[src/rtl/busy_start_queue.sv]
// busy_start_queue: collects single-cycle request pulses into a pending count
// and issues them one at a time as a held start level to a downstream busy
// counter. Requests that arrive while the queue is full are dropped and
// counted for debug.
//
// Legal parameter range: 1 <= MAX_PENDING <= 2**CW-1.
module busy_start_queue #(
    parameter int unsigned CW          = 4,
    parameter int unsigned MAX_PENDING = 15,
    parameter int unsigned DW          = 8
) (
    input  logic          i_clk,
    input  logic          i_reset_n,
    input  logic          i_req,
    input  logic          i_busy,
    output logic          o_start,
    output logic [CW-1:0] o_pending,
    output logic          o_full,
    output logic          o_overflow,
    input  logic          i_clr_ovf,
    output logic [DW-1:0] o_drops
);

    localparam logic [CW-1:0] MaxPend = CW'(MAX_PENDING);

    typedef enum logic [1:0] {
        StIdle,
        StIssue,
        StGap
    } state_e;

    state_e        state_q, state_d;
    logic [CW-1:0] pending_q, pending_d;
    logic          ovf_q, ovf_d;
    logic [DW-1:0] drops_q, drops_d;

    logic accept;
    logic inc;
    logic dec;
    logic drop;

    // Handshake and queue bookkeeping terms, all from current register values
    always_comb begin
        o_full = (pending_q == MaxPend);
        accept = o_start && !i_busy;
        dec    = accept;
        // A request while full still fits when the head leaves on the same edge
        inc    = i_req && (!o_full || accept);
        drop   = i_req && o_full && !accept;
    end

    // Pending count next value; inc and dec together net zero
    always_comb begin
        pending_d = pending_q;
        unique case ({inc, dec})
            2'b10:   pending_d = pending_q + CW'(1);
            2'b01:   pending_d = pending_q - CW'(1);
            default: pending_d = pending_q;
        endcase
    end

    // Sticky overflow and saturating drop counter; clear beats a same-cycle drop
    always_comb begin
        ovf_d   = ovf_q;
        drops_d = drops_q;
        if (i_clr_ovf) begin
            ovf_d   = 1'b0;
            drops_d = '0;
        end else if (drop) begin
            ovf_d = 1'b1;
            if (drops_q != {DW{1'b1}}) begin
                drops_d = drops_q + DW'(1);
            end
        end
    end

    // FSM next state: hold ISSUE until accepted, then one forced GAP cycle
    always_comb begin
        state_d = state_q;
        case (state_q)
            StIdle: begin
                if (pending_d != '0) begin
                    state_d = StIssue;
                end
            end
            StIssue: begin
                if (accept) begin
                    state_d = StGap;
                end
            end
            StGap: begin
                state_d = (pending_d != '0) ? StIssue : StIdle;
            end
            default: state_d = StIdle;
        endcase
    end

    // FSM outputs decoded straight from the state flop
    always_comb begin
        o_start    = (state_q == StIssue);
        o_pending  = pending_q;
        o_overflow = ovf_q;
        o_drops    = drops_q;
    end

    // State register
    always_ff @(posedge i_clk or negedge i_reset_n) begin
        if (!i_reset_n) begin
            state_q   <= StIdle;
            pending_q <= '0;
            ovf_q     <= 1'b0;
            drops_q   <= '0;
        end else begin
            state_q   <= state_d;
            pending_q <= pending_d;
            ovf_q     <= ovf_d;
            drops_q   <= drops_d;
        end
    end

endmodule

[config.mk]
export PLATFORM = asap7
export DESIGN_NAME = busy_start_queue
export DESIGN_NICKNAME = d
export VERILOG_FILES = /design/src/rtl/busy_start_queue.sv
export SDC_FILE = /design/constraint.sdc
export NUM_CORES = 1
export LEC_CHECK = 0
export ABC_AREA = 1
export BUFFER_PORTS_ARGS = -buffer_cell BUFx2_ASAP7_75t_R
export CAP_MARGIN = 20
export CORE_ASPECT_RATIO = 0.8
export CORE_UTILIZATION = 50
export CORNER = TC
export CTS_CLUSTER_SIZE = 14
export DETAILED_ROUTE_END_ITERATION = 8
export GPL_TIMING_DRIVEN = 0
export PLACE_DENSITY = 0.76
export RECOVER_POWER = 100
export SETUP_SLACK_MARGIN = 50.0
export SLEW_MARGIN = 20
export SYNTH_ARGS = -nofsm -noshare
export SYNTH_HDL_FRONTEND = slang
export SYNTH_SLANG_ARGS = --single-unit
[constraint.sdc]
# times in ps, capacitances in fF
create_clock -name i_clk -period 270 [get_ports i_clk]
set_input_delay 13.5 -clock i_clk [delete_from_list [all_inputs] [get_ports i_clk]]
set_output_delay 13.5 -clock i_clk [all_outputs]
set_load 3 [all_outputs]
==> results of run 1 <==
==> metal layers <==
metal	routed length, µm	vias up	global-route usage (%)	part of all wire, %
M7	0	-	0	0
M2	93	559	13.12	34
M6	0	0	0	0
M5	10	2	1.923	3.7
M1	-	426	-	-
M4	20	19	3.008	7.4
M3	147	55	13.28	54
==> registers in the layout (all words and copies together) (netlist names) <==
name,count
o_drops,8
o_pending,4
state_q,2
o_overflow,1
==> final cells by class <==
type,instances,share of cell area (%)
timing repair buffer,43,17.37
sequential,15,27.88
tap,34,4.861
multi-input combinational,65,38.74
tie,15,3.217
inverter,23,6.076
clock buffer,4,1.430
buffer,1,0.4289
==> tightest hold or removal path, cell delays in order <==
cell and delay, ps:
BUFx2 13, BUFx2 15, BUFx2 37
==> final timing paths <==
check,slack (ps),cells past startpoint,from,end
worst max-delay path,-16,10,state_q[1],state_q[0]
worst min-delay path,0.3,3,i_reset_n,o_drops[0]
worst max register to register,-16,10,state_q[1],state_q[0]
worst min register to register,67,1,o_drops[7],o_drops[7]
max in group asynchronous,248,3,i_reset_n,o_drops[3]
min in group i_clk,3,3,i_busy,state_q[1]
==> layout by cell type, fill, tap and decap left out, types with 2 or more instances in the layout <==
master | netlist | routed
INVx1 | 16 | 15
AO21x1 | 3 | 3
BUFx2 | 0 | 27
BUFx6f | 0 | 2
NAND2x1 | 6 | 6
OR3x1 | 3 | 3
NOR2x2 | 6 | 7
BUFx3 | 1 | 19
OA21x2 | 5 | 5
DFFASRHQNx1 | 15 | 15
INVx3 | 1 | 2
INVx2 | 3 | 3
OAI21x1 | 6 | 6
AOI21x1 | 8 | 8
NOR2x1 | 12 | 11
NAND2x2 | 5 | 5
INVx4 | 3 | 3
NOR3x1 | 2 | 2
TIEHIx1 | 1 | 15
XOR2x2 | 2 | 2
==> metrics by stage <==
step / setup WS, ps / setup TNS, ps
after global placement: -42.77 / -100.2
after CTS: -16.99 / -16.99
after floorplan: -30.70 / -30.70
after detailed placement: -47.78 / -119.4
final: -16.40 / -16.40
after global routing: -26.26 / -45.02
==> repair_timing <==
| item | CTS | global route |
|---|---|---|
| endpoints found under the hold margin | 18 | 1 |
| setup endpoints to repair | 12 | 15 |
| pin swaps | 13 | 6 |
| hold buffers | 4 | 1 |
| setup buffers | 13 | 7 |
| resized for setup | 0 | 8 |
==> logic make-up after synthesis <==
group,share of synthesized area (%)
flops,38.24
compound gates,17.35
simple gates,31.86
other cells,0.2941
fa+ha+maj,1.373
buf+inv,8.725
xor+xnor,2.157
==> report_power, final <==
| group | switching (mW) | leakage [nW] | internal (mW) | total (mW) |
|---|---|---|---|---|
| Combinational | 0.125 | 13.1 | 0.0976 | 0.223 |
| Sequential | 0.0112 | 2.32 | 0.0685 | 0.0798 |
| Clock | 0.0197 | 0.273 | 0.0150 | 0.0347 |
| Total | 0.156 | 15.7 | 0.181 | 0.337 |
==> out/metrics.yaml, run 1 <==
nFillCells: 138
hold_viol: 0
grt_pass1_wl_um: 458
hold-worst-slack_ps: 0.3203
fin_cells: 200
synth_cells: 105
yosysWarnings: 1
synth_top_area_share_pct: 38.24
status: "finished with violations"
path_cells: "NAND2x2 -> NOR3x2 -> FAx1 -> INVx1 -> AOI21x1 -> NOR2x2 -> NOR2x1 -> NAND2x1 -> OAI21x1 -> NAND2x2"
slowest_delay_ps: 73
yosys_register_bits: 15
vias: 1061
ir_drop_uv: 4770
clk_pin_slew_ps: 25
cts_tree: "done"
utilization_pct: 73.48
seq_area_frac_synth_pct: 38.24
rsz0062_at_grt: "true"
cts_inserted_buffers: 3
async_flop_share_pct: 100.0
grt_max_degree: 16
grt_overflow: 0
drtAntennaViolNets: 0
synthToLayoutAreaGrowth_pct: 37.15
die_x_um: 8.097
grtUsageTotal_pct: 6.421
grt_pass1_vias: 1014
start_util_pct: 53.57
clock_sinks: 15
post-route-cell-area_um2: 20.40
die-area_um2: 55.69
drtIter0Drc: 34
synthTopCellsByArea: "DFFASRHQNx1 (38%), NOR2x1 (7.1%), AOI21x1 (6.3%), NOR2x2 (5.9%), NAND2x2 (4.9%)"
p_leak_nw: 15.74
place_area_um2: 17.79
min_path_type: "in2async"
slew_violations: 0
timing.final.crit_period_ps: 286.4
synth_most_common_cell: "INVx1"
finalCritPeriodShare_pct: 106.1
seq_area_um2: 5.686
core-area_um2: 27.76
required_ps: 299
avgSynthCellArea_um2: 0.1416
synth.distinct_cells: 25
dp_hpwl_um: 200.5
dpl.cell_count: 171
pwr_density_cell_mw_per_mm2: 16540
tightestPinTransition_ps: 63.57
report.power.total_mw: 0.3373
endpoint_kind: "register"
synth_area_leader_cell: "DFFASRHQNx1"
crit_top_cell: "NAND2x2"
cp_top_family: "simple AND/OR/NAND/NOR gates"
io_pins: 20
synth_ff_type: "DFFASRHQNx1"
die_h_um: 6.878
syn_area_um2: 14.87
worst_setup_path_start_kind: "register"
nNetsFinal: 173
viasPerCell: 5.305
critPathMaxFanout: 2
clk_latency_ps: 43
clock_tree.buffer_depth: 2
fin_ws_ps: -16.40
drt_pass1_iterations: 2
critPathKind: "reg2reg"
clock.fmax_mhz: 3492
wirelength_um: 272
antennaDiodeCount: 0
maxCapViolations: 0
clk_root_buffer_cell: "BUFx2"
io_buffers: 18
gp_congestion: 0.4805
violations: "setup timing"
maxSlewHeadroom_pct: 80.13
fin_skew_ps: 2.847
cp_num_buf_inv: 1
drive_gt1_share_pct: 47.59
crit_slowest_cell: "DFFASRHQNx1"
cp_data_arrival_time_ps: 315
synthTopCellsByCount: "INVx1 (16), DFFASRHQNx1 (15), NOR2x1 (12)"
setup_viol: 1
fp-row-count: 17
multi_input_area_um2: 7.902
drc: 0
cts.htree.levels: 1
wl_per_cell_um: 1.360
Power figures use the tool's default switching activity.
==> run 2, diff against run 1 <==
--- a/config.mk
+++ b/config.mk
@@ -7,10 +7,10 @@
 export LEC_CHECK = 0
 export ABC_AREA = 1
 export BUFFER_PORTS_ARGS = -buffer_cell BUFx2_ASAP7_75t_R
-export CAP_MARGIN = 20
 export CORE_ASPECT_RATIO = 0.8
 export CORE_UTILIZATION = 50
 export CORNER = TC
+export CTS_BUF_LIST = BUFx4_ASAP7_75t_R BUFx8_ASAP7_75t_R BUFx16f_ASAP7_75t_R
 export CTS_CLUSTER_SIZE = 14
 export DETAILED_ROUTE_END_ITERATION = 8
 export GPL_TIMING_DRIVEN = 0
==> run 2 against run 1 <==
Compared with the run above: the run still ends with setup timing unresolved; global-route usage about the same; core utilization up 1.2 points; hold slack better by 0.55 ps; clock-buffer cell count unchanged; critical path type unchanged.
==> out/metrics.yaml, run 2 (synthesis results as in run 1) <==
status: "finished with violations"
violations: "setup timing"
report.power.total_mw: 0.3601  # +6.7%
die_x_um: 8.097  # unchanged
utilization_pct: 74.63  # +1.2 points
clock.fmax_mhz: 3473  # -0.53%
drtAntennaViolNets: 0  # unchanged
p_leak_nw: 16.14  # +2.6%
grt_pass1_wl_um: 456  # -0.44%
die-area_um2: 55.69  # unchanged
finalCritPeriodShare_pct: 106.6  # +0.57 points
crit_top_cell: "NAND2x2"
wirelength_um: 269  # -1.1%
path_cells: "NAND2x2 -> NOR3x2 -> FAx1 -> INVx1 -> AOI21x1 -> NOR2x2 -> NOR2x1 -> NAND2x1 -> OAI21x1 -> NAND2x2"
crit_slowest_cell: "DFFASRHQNx1"
die_h_um: 6.878  # unchanged
endpoint_kind: "register"
intPower_mw: 0.2022  # +12%
required_ps: 304  # +5 ps
wl_m4_um: 19  # -5.0%
clock_tree.buffer_depth: 2  # unchanged
dr.max_layer_used: "M5"
drc: 0  # unchanged
cts.htree.levels: 1  # unchanged
hold-worst-slack_ps: 0.8693  # +0.5490 ps
timing.final.crit_period_ps: 287.9  # +1.535 ps
ir_drop_uv: 4823  # +1.1%
pwr_density_cell_mw_per_mm2: 17380  # +5.1%
finalSetupTns_ps: -69.86  # -53.47 ps
cts_inserted_buffers: 3  # unchanged
final_common_cell: "BUFx2"
drtIter0Drc: 19  # -44%
p_sw_share_pct: 43.83  # -2.5 points
mostFrequentLayoutCells: "BUFx2 (25), INVx1 (16), BUFx3 (15), DFFASRHQNx1 (15), TIEHIx1 (15)"
clk_latency_ps: 49  # +7 ps
grt_pass1_vias: 1022  # +0.79%
viasPerCell: 5.204  # -1.9%
antennaDiodeCount: 0  # unchanged
drive_gt1_share_pct: 47.31  # -0.28 points
worst_setup_path_start_kind: "register"
wl_m3_um: 147  # unchanged
tightestPinTransition_ps: 63.02  # -0.5581 ps
nFillCells: 136  # -1.4%
slew_violations: 0  # unchanged
p_switching_mw: 0.1578  # +1.1%
slowest_delay_ps: 71  # -2 ps
synthToLayoutAreaGrowth_pct: 39.31
grtUsageTotal_pct: 6.422  # about the same
nNetsFinal: 174  # +0.58%
critPathMaxFanout: 2  # unchanged
pwr-share-seq_pct: 22.1  # -1.5 points
r2r_setup_slack_ps: -18  # -2 ps
core-area_um2: 27.76  # unchanged
maxSlewHeadroom_pct: 80.31  # +0.17 points
gp_congestion: 0.4805  # unchanged
grt_max_degree: 16  # unchanged
cp_num_buf_inv: 1  # unchanged
rsz0062_at_grt: "true"
comb_power_share_pct: 65.1  # -1.0 points
fp-row-count: 17  # unchanged
clk_pin_slew_ps: 18  # -7 ps
io_pins: 20  # unchanged
cts_tree: "done"
clkPwrFrac_pct: 12.9  # +2.6 points
clock_sinks: 15  # unchanged
critPathKind: "reg2reg"
drt_pass1_iterations: 2  # unchanged
start_util_pct: 53.57  # unchanged
fin_ws_ps: -17.93  # -1.535 ps
io_buffers: 18  # unchanged
min_path_type: "in2reg"
setup_viol: 8  # +7
hold_viol: 0  # unchanged
cp_data_arrival_time_ps: 322  # +7 ps
cp_top_family: "simple AND/OR/NAND/NOR gates"
vias: 1046  # -1.4%
dp_hpwl_um: 200.5  # unchanged
clk_root_buffer_cell: "BUFx4"
wl_m2_um: 93  # unchanged
wl_per_cell_um: 1.338  # -1.6%
fin_skew_ps: 1.926  # -0.9214 ps
largest_reg_flops: 8  # unchanged
grt_overflow: 0  # unchanged
maxCapViolations: 0  # unchanged
-- run 2: cell count changes in the layout (fill, tap and decap cells not counted), sizes merged --
cell / change
BUF: +1
-- run 2: stage by stage --
step	area, µm²	std cells	setup WS, ps
finish	20.72	201	-17.93
global route	20.72	201	-27.38
CTS	19.84	195	-16.15
detailed placement	17.79	171	-47.78
global placement	17.79	171	-42.77
floorplan	15.48	119	-30.70
-- run 2: final timing paths --
kind | from | endpoint | cells past startpoint
setup / recovery | state_q[1] | state_q[0] | 10
hold / removal | i_clr_ovf | o_drops[5] | 3
setup reg to reg | state_q[1] | state_q[0] | 10
hold reg to reg | o_drops[1] | o_drops[1] | 1
max in group asynchronous | i_reset_n | o_pending[2] | 4
min in group asynchronous | i_reset_n | o_drops[0] | 4
-- run 2: repair_timing --
action / 4_1_cts / 5_1_grt
setup buffers: 13 / 6
hold buffers: 7 / 0
setup endpoints to repair: 13 / 15
hold endpoints to repair: 22 / 0
pin swaps: 13 / 6
resized for setup: 0 / 11
-- run 2: cell type report --
| cell class | count | area [µm²] | area share [%] |
|---|---|---|---|
| tap | 34 | 0.9914 | 4.785 |
| inverter | 23 | 1.210 | 5.841 |
| buffer | 1 | 0.08748 | 0.4222 |
| sequential | 15 | 5.686 | 27.45 |
| tie | 15 | 0.6561 | 3.167 |
| clock buffer | 4 | 0.4082 | 1.970 |
| timing repair buffer | 44 | 3.776 | 18.23 |
| multi-input combinational | 65 | 7.902 | 38.14 |
-- run 2: power groups by stage --
stage | sequential, mW | clock (mW) | combinational [mW]
2_1_floorplan | 0.0841 | 0 | 0.145
3_3_place_gp | 0.0848 | 0 | 0.170
3_5_place_dp | 0.0854 | 0 | 0.172
4_1_cts | 0.0814 | 0.0469 | 0.198
5_1_grt | 0.0804 | 0.0494 | 0.244
6_report | 0.0796 | 0.0463 | 0.234
-- run 2: layer usage --
layer  track usage, %  up-vias
M6                  0        0
M3              13.17       51
M1                  -      428
M4              3.081       22
M2              13.12      545
M7                  0        -
M5              2.000        0
-- run 2: worst min-delay path, delay by kind of cell --
kind	cells	cell delay, ps
buffers and inverters	2	36
AND/OR/NAND/NOR	1	15
==> run 3, diff against run 2 <==
--- a/config.mk
+++ b/config.mk
@@ -14,6 +14,7 @@
 export CTS_CLUSTER_SIZE = 14
 export DETAILED_ROUTE_END_ITERATION = 8
 export GPL_TIMING_DRIVEN = 0
+export MAX_ROUTING_LAYER = M5
 export PLACE_DENSITY = 0.76
 export RECOVER_POWER = 100
 export SETUP_SLACK_MARGIN = 50.0
==> run 3 against run 2 <==
Compared with the run above: the run still ends with setup timing unresolved; sequential share of layout area stayed put; hold slack better by 0.20 ps; sequential power hardly changed; design area stayed put; clock skew hardly changed; largest cell class unchanged; highest routed layer unchanged.
==> out/metrics.yaml, run 3 (synthesis results as in run 1) <==
grtUsageTotal_pct: 8.387  # +2.0 points
largest_reg_flops: 8  # unchanged
holdPathStages: 3  # unchanged
nFillCells: 136  # unchanged
required_ps: 304  # about the same
pwr_density_cell_mw_per_mm2: 17360  # about the same
cp_num_buf_inv: 1  # unchanged
start_util_pct: 53.57  # unchanged
io_pins: 20  # unchanged
finalSetupTns_ps: -68.79  # +1.074 ps
gp_congestion: 0.5105  # +6.2%
grt_pass1_vias: 1021  # -0.098%
vias: 1057  # +1.1%
violations: "setup timing"
clk_pin_slew_ps: 18  # about the same
drtIter0Drc: 26  # +7
cts_inserted_buffers: 3  # unchanged
drt_pass1_iterations: 2  # unchanged
clock.fmax_mhz: 3479  # +0.16%
setup_viol: 8  # unchanged
antennaDiodeCount: 0  # unchanged
multi_input_area_um2: 7.902  # unchanged
fin_cells: 201  # unchanged
min_path_type: "in2reg"
grt_max_degree: 16  # unchanged
grt_overflow: 0  # unchanged
wl_m2_um: 96  # +3.2%
wl_m3_um: 143  # -2.7%
cp_top_family: "simple AND/OR/NAND/NOR gates"
slowest_delay_ps: 71  # about the same
dp_hpwl_um: 200.5  # unchanged
drtAntennaViolNets: 0  # unchanged
die_x_um: 8.097  # unchanged
r2r_start: "state_q[1]"
finalCritPeriodShare_pct: 106.5  # -0.17 points
nNetsFinal: 174  # unchanged
p_leak_nw: 16.14  # unchanged
final_common_cell: "BUFx2"
clock_sinks: 15  # unchanged
die_h_um: 6.878  # unchanged
status: "finished with violations"
maxSlewHeadroom_pct: 79.90  # -0.41 points
cts.htree.levels: 1  # unchanged
tightestPinTransition_ps: 64.33  # +1.318 ps
fin_skew_ps: 1.918  # -0.007780 ps
synthToLayoutAreaGrowth_pct: 39.31  # unchanged
endpoint_kind: "register"
hold-worst-slack_ps: 1.073  # +0.2034 ps
crit_cells: 10  # unchanged
wl_m4_um: 15  # -21%
viasPerCell: 5.259  # +1.1%
fin_ws_ps: -17.47  # +0.4586 ps
io_buffers: 18  # unchanged
dpl.cell_count: 171  # unchanged
clk_latency_ps: 49  # about the same
wl_per_cell_um: 1.328  # -0.74%
startpoint: "state_q[1]"
worst_setup_path_start_kind: "register"
rsz0062_at_grt: "true"
die-area_um2: 55.69  # unchanged
fp-row-count: 17  # unchanged
maxCapViolations: 0  # unchanged
wirelength_um: 267  # -0.74%
grt_pass1_wl_um: 458  # +0.44%
report.power.total_mw: 0.3597  # about the same
cts_tree: "done"
core-area_um2: 27.76  # unchanged
ir_drop_uv: 4809  # -0.28%
critPathKind: "reg2reg"
drc: 0  # unchanged
slew_violations: 0  # unchanged
clock_tree.buffer_depth: 2  # unchanged
clk_root_buffer_cell: "BUFx4"
rr_worst_depth: 10  # unchanged
path_cells: "NAND2x2 -> NOR3x2 -> FAx1 -> INVx1 -> AOI21x1 -> NOR2x2 -> NOR2x1 -> NAND2x1 -> OAI21x1 -> NAND2x2"
hold_viol: 0  # unchanged
timing.final.crit_period_ps: 287.5  # -0.4586 ps
mostFrequentLayoutCells: "BUFx2 (25), INVx1 (16), BUFx3 (15), DFFASRHQNx1 (15), TIEHIx1 (15)"
worstHoldStart: "i_clr_ovf"
crit_top_cell: "NAND2x2"
cp_data_arrival_time_ps: 322  # about the same
drive_gt1_share_pct: 47.31  # unchanged
critPathMaxFanout: 2  # unchanged
seq_area_um2: 5.686  # unchanged
crit_slowest_cell: "DFFASRHQNx1"
-- run 3: cell counts in the layout (fill, tap and decap cells not counted) --
No cell type changed its count.
-- run 3: area by class of cell --
class / count / area share (%)
Multi-Input combinational cell: 65 / 38.14
Sequential cell: 15 / 27.45
Timing Repair Buffer: 44 / 18.23
Inverter: 23 / 5.841
Tap cell: 34 / 4.785
Tie cell: 15 / 3.167
Clock buffer: 4 / 1.970
Buffer: 1 / 0.4222
-- run 3: through the flow --
step	util (%)	cell area, µm²	worst slack [ps]
floorplan	-	15.48	-30.70
global placement	64.08	17.79	-42.85
detailed placement	64.08	17.79	-47.86
CTS	71.48	19.84	-16.23
global route	74.63	20.72	-27.38
finish	74.63	20.72	-17.47
-- run 3: repair_timing --
item / in CTS / in global routing
resized for setup: 0 / 11
hold endpoints to repair: 22 / 0
setup buffers: 13 / 6
hold buffers: 7 / 0
pin swaps: 13 / 6
endpoints found under the setup margin: 13 / 15
-- run 3: tightest hold or removal path, cell delays in order --
cell,delay (ps)
BUFx2,13
BUFx2,23
NOR3x1,15
-- run 3: path summary, 6_finish.rpt --
check                               end  slack, ps
setup / recovery             state_q[0]        -17
hold / removal               o_drops[5]          1
setup reg to reg             state_q[0]        -17
hold reg to reg              o_drops[1]         65
max in group asynchronous  o_pending[2]        237
min in group asynchronous    o_drops[0]         12
-- run 3: routing by layer --
metal	vias up	share of wire, %	track usage [%]
M7	-	0	-
M4	22	5.6	2.861
M3	49	54	13.00
M5	0	4.5	2.231
M2	558	36	13.32
M6	0	0	-
M1	428	-	-
-- run 3: where the power goes --
part / internal, mW / switching [mW]
Sequential: 0.0688 / 0.0109
Combinational: 0.107 / 0.127
Clock: 0.0265 / 0.0198
Total: 0.202 / 0.157
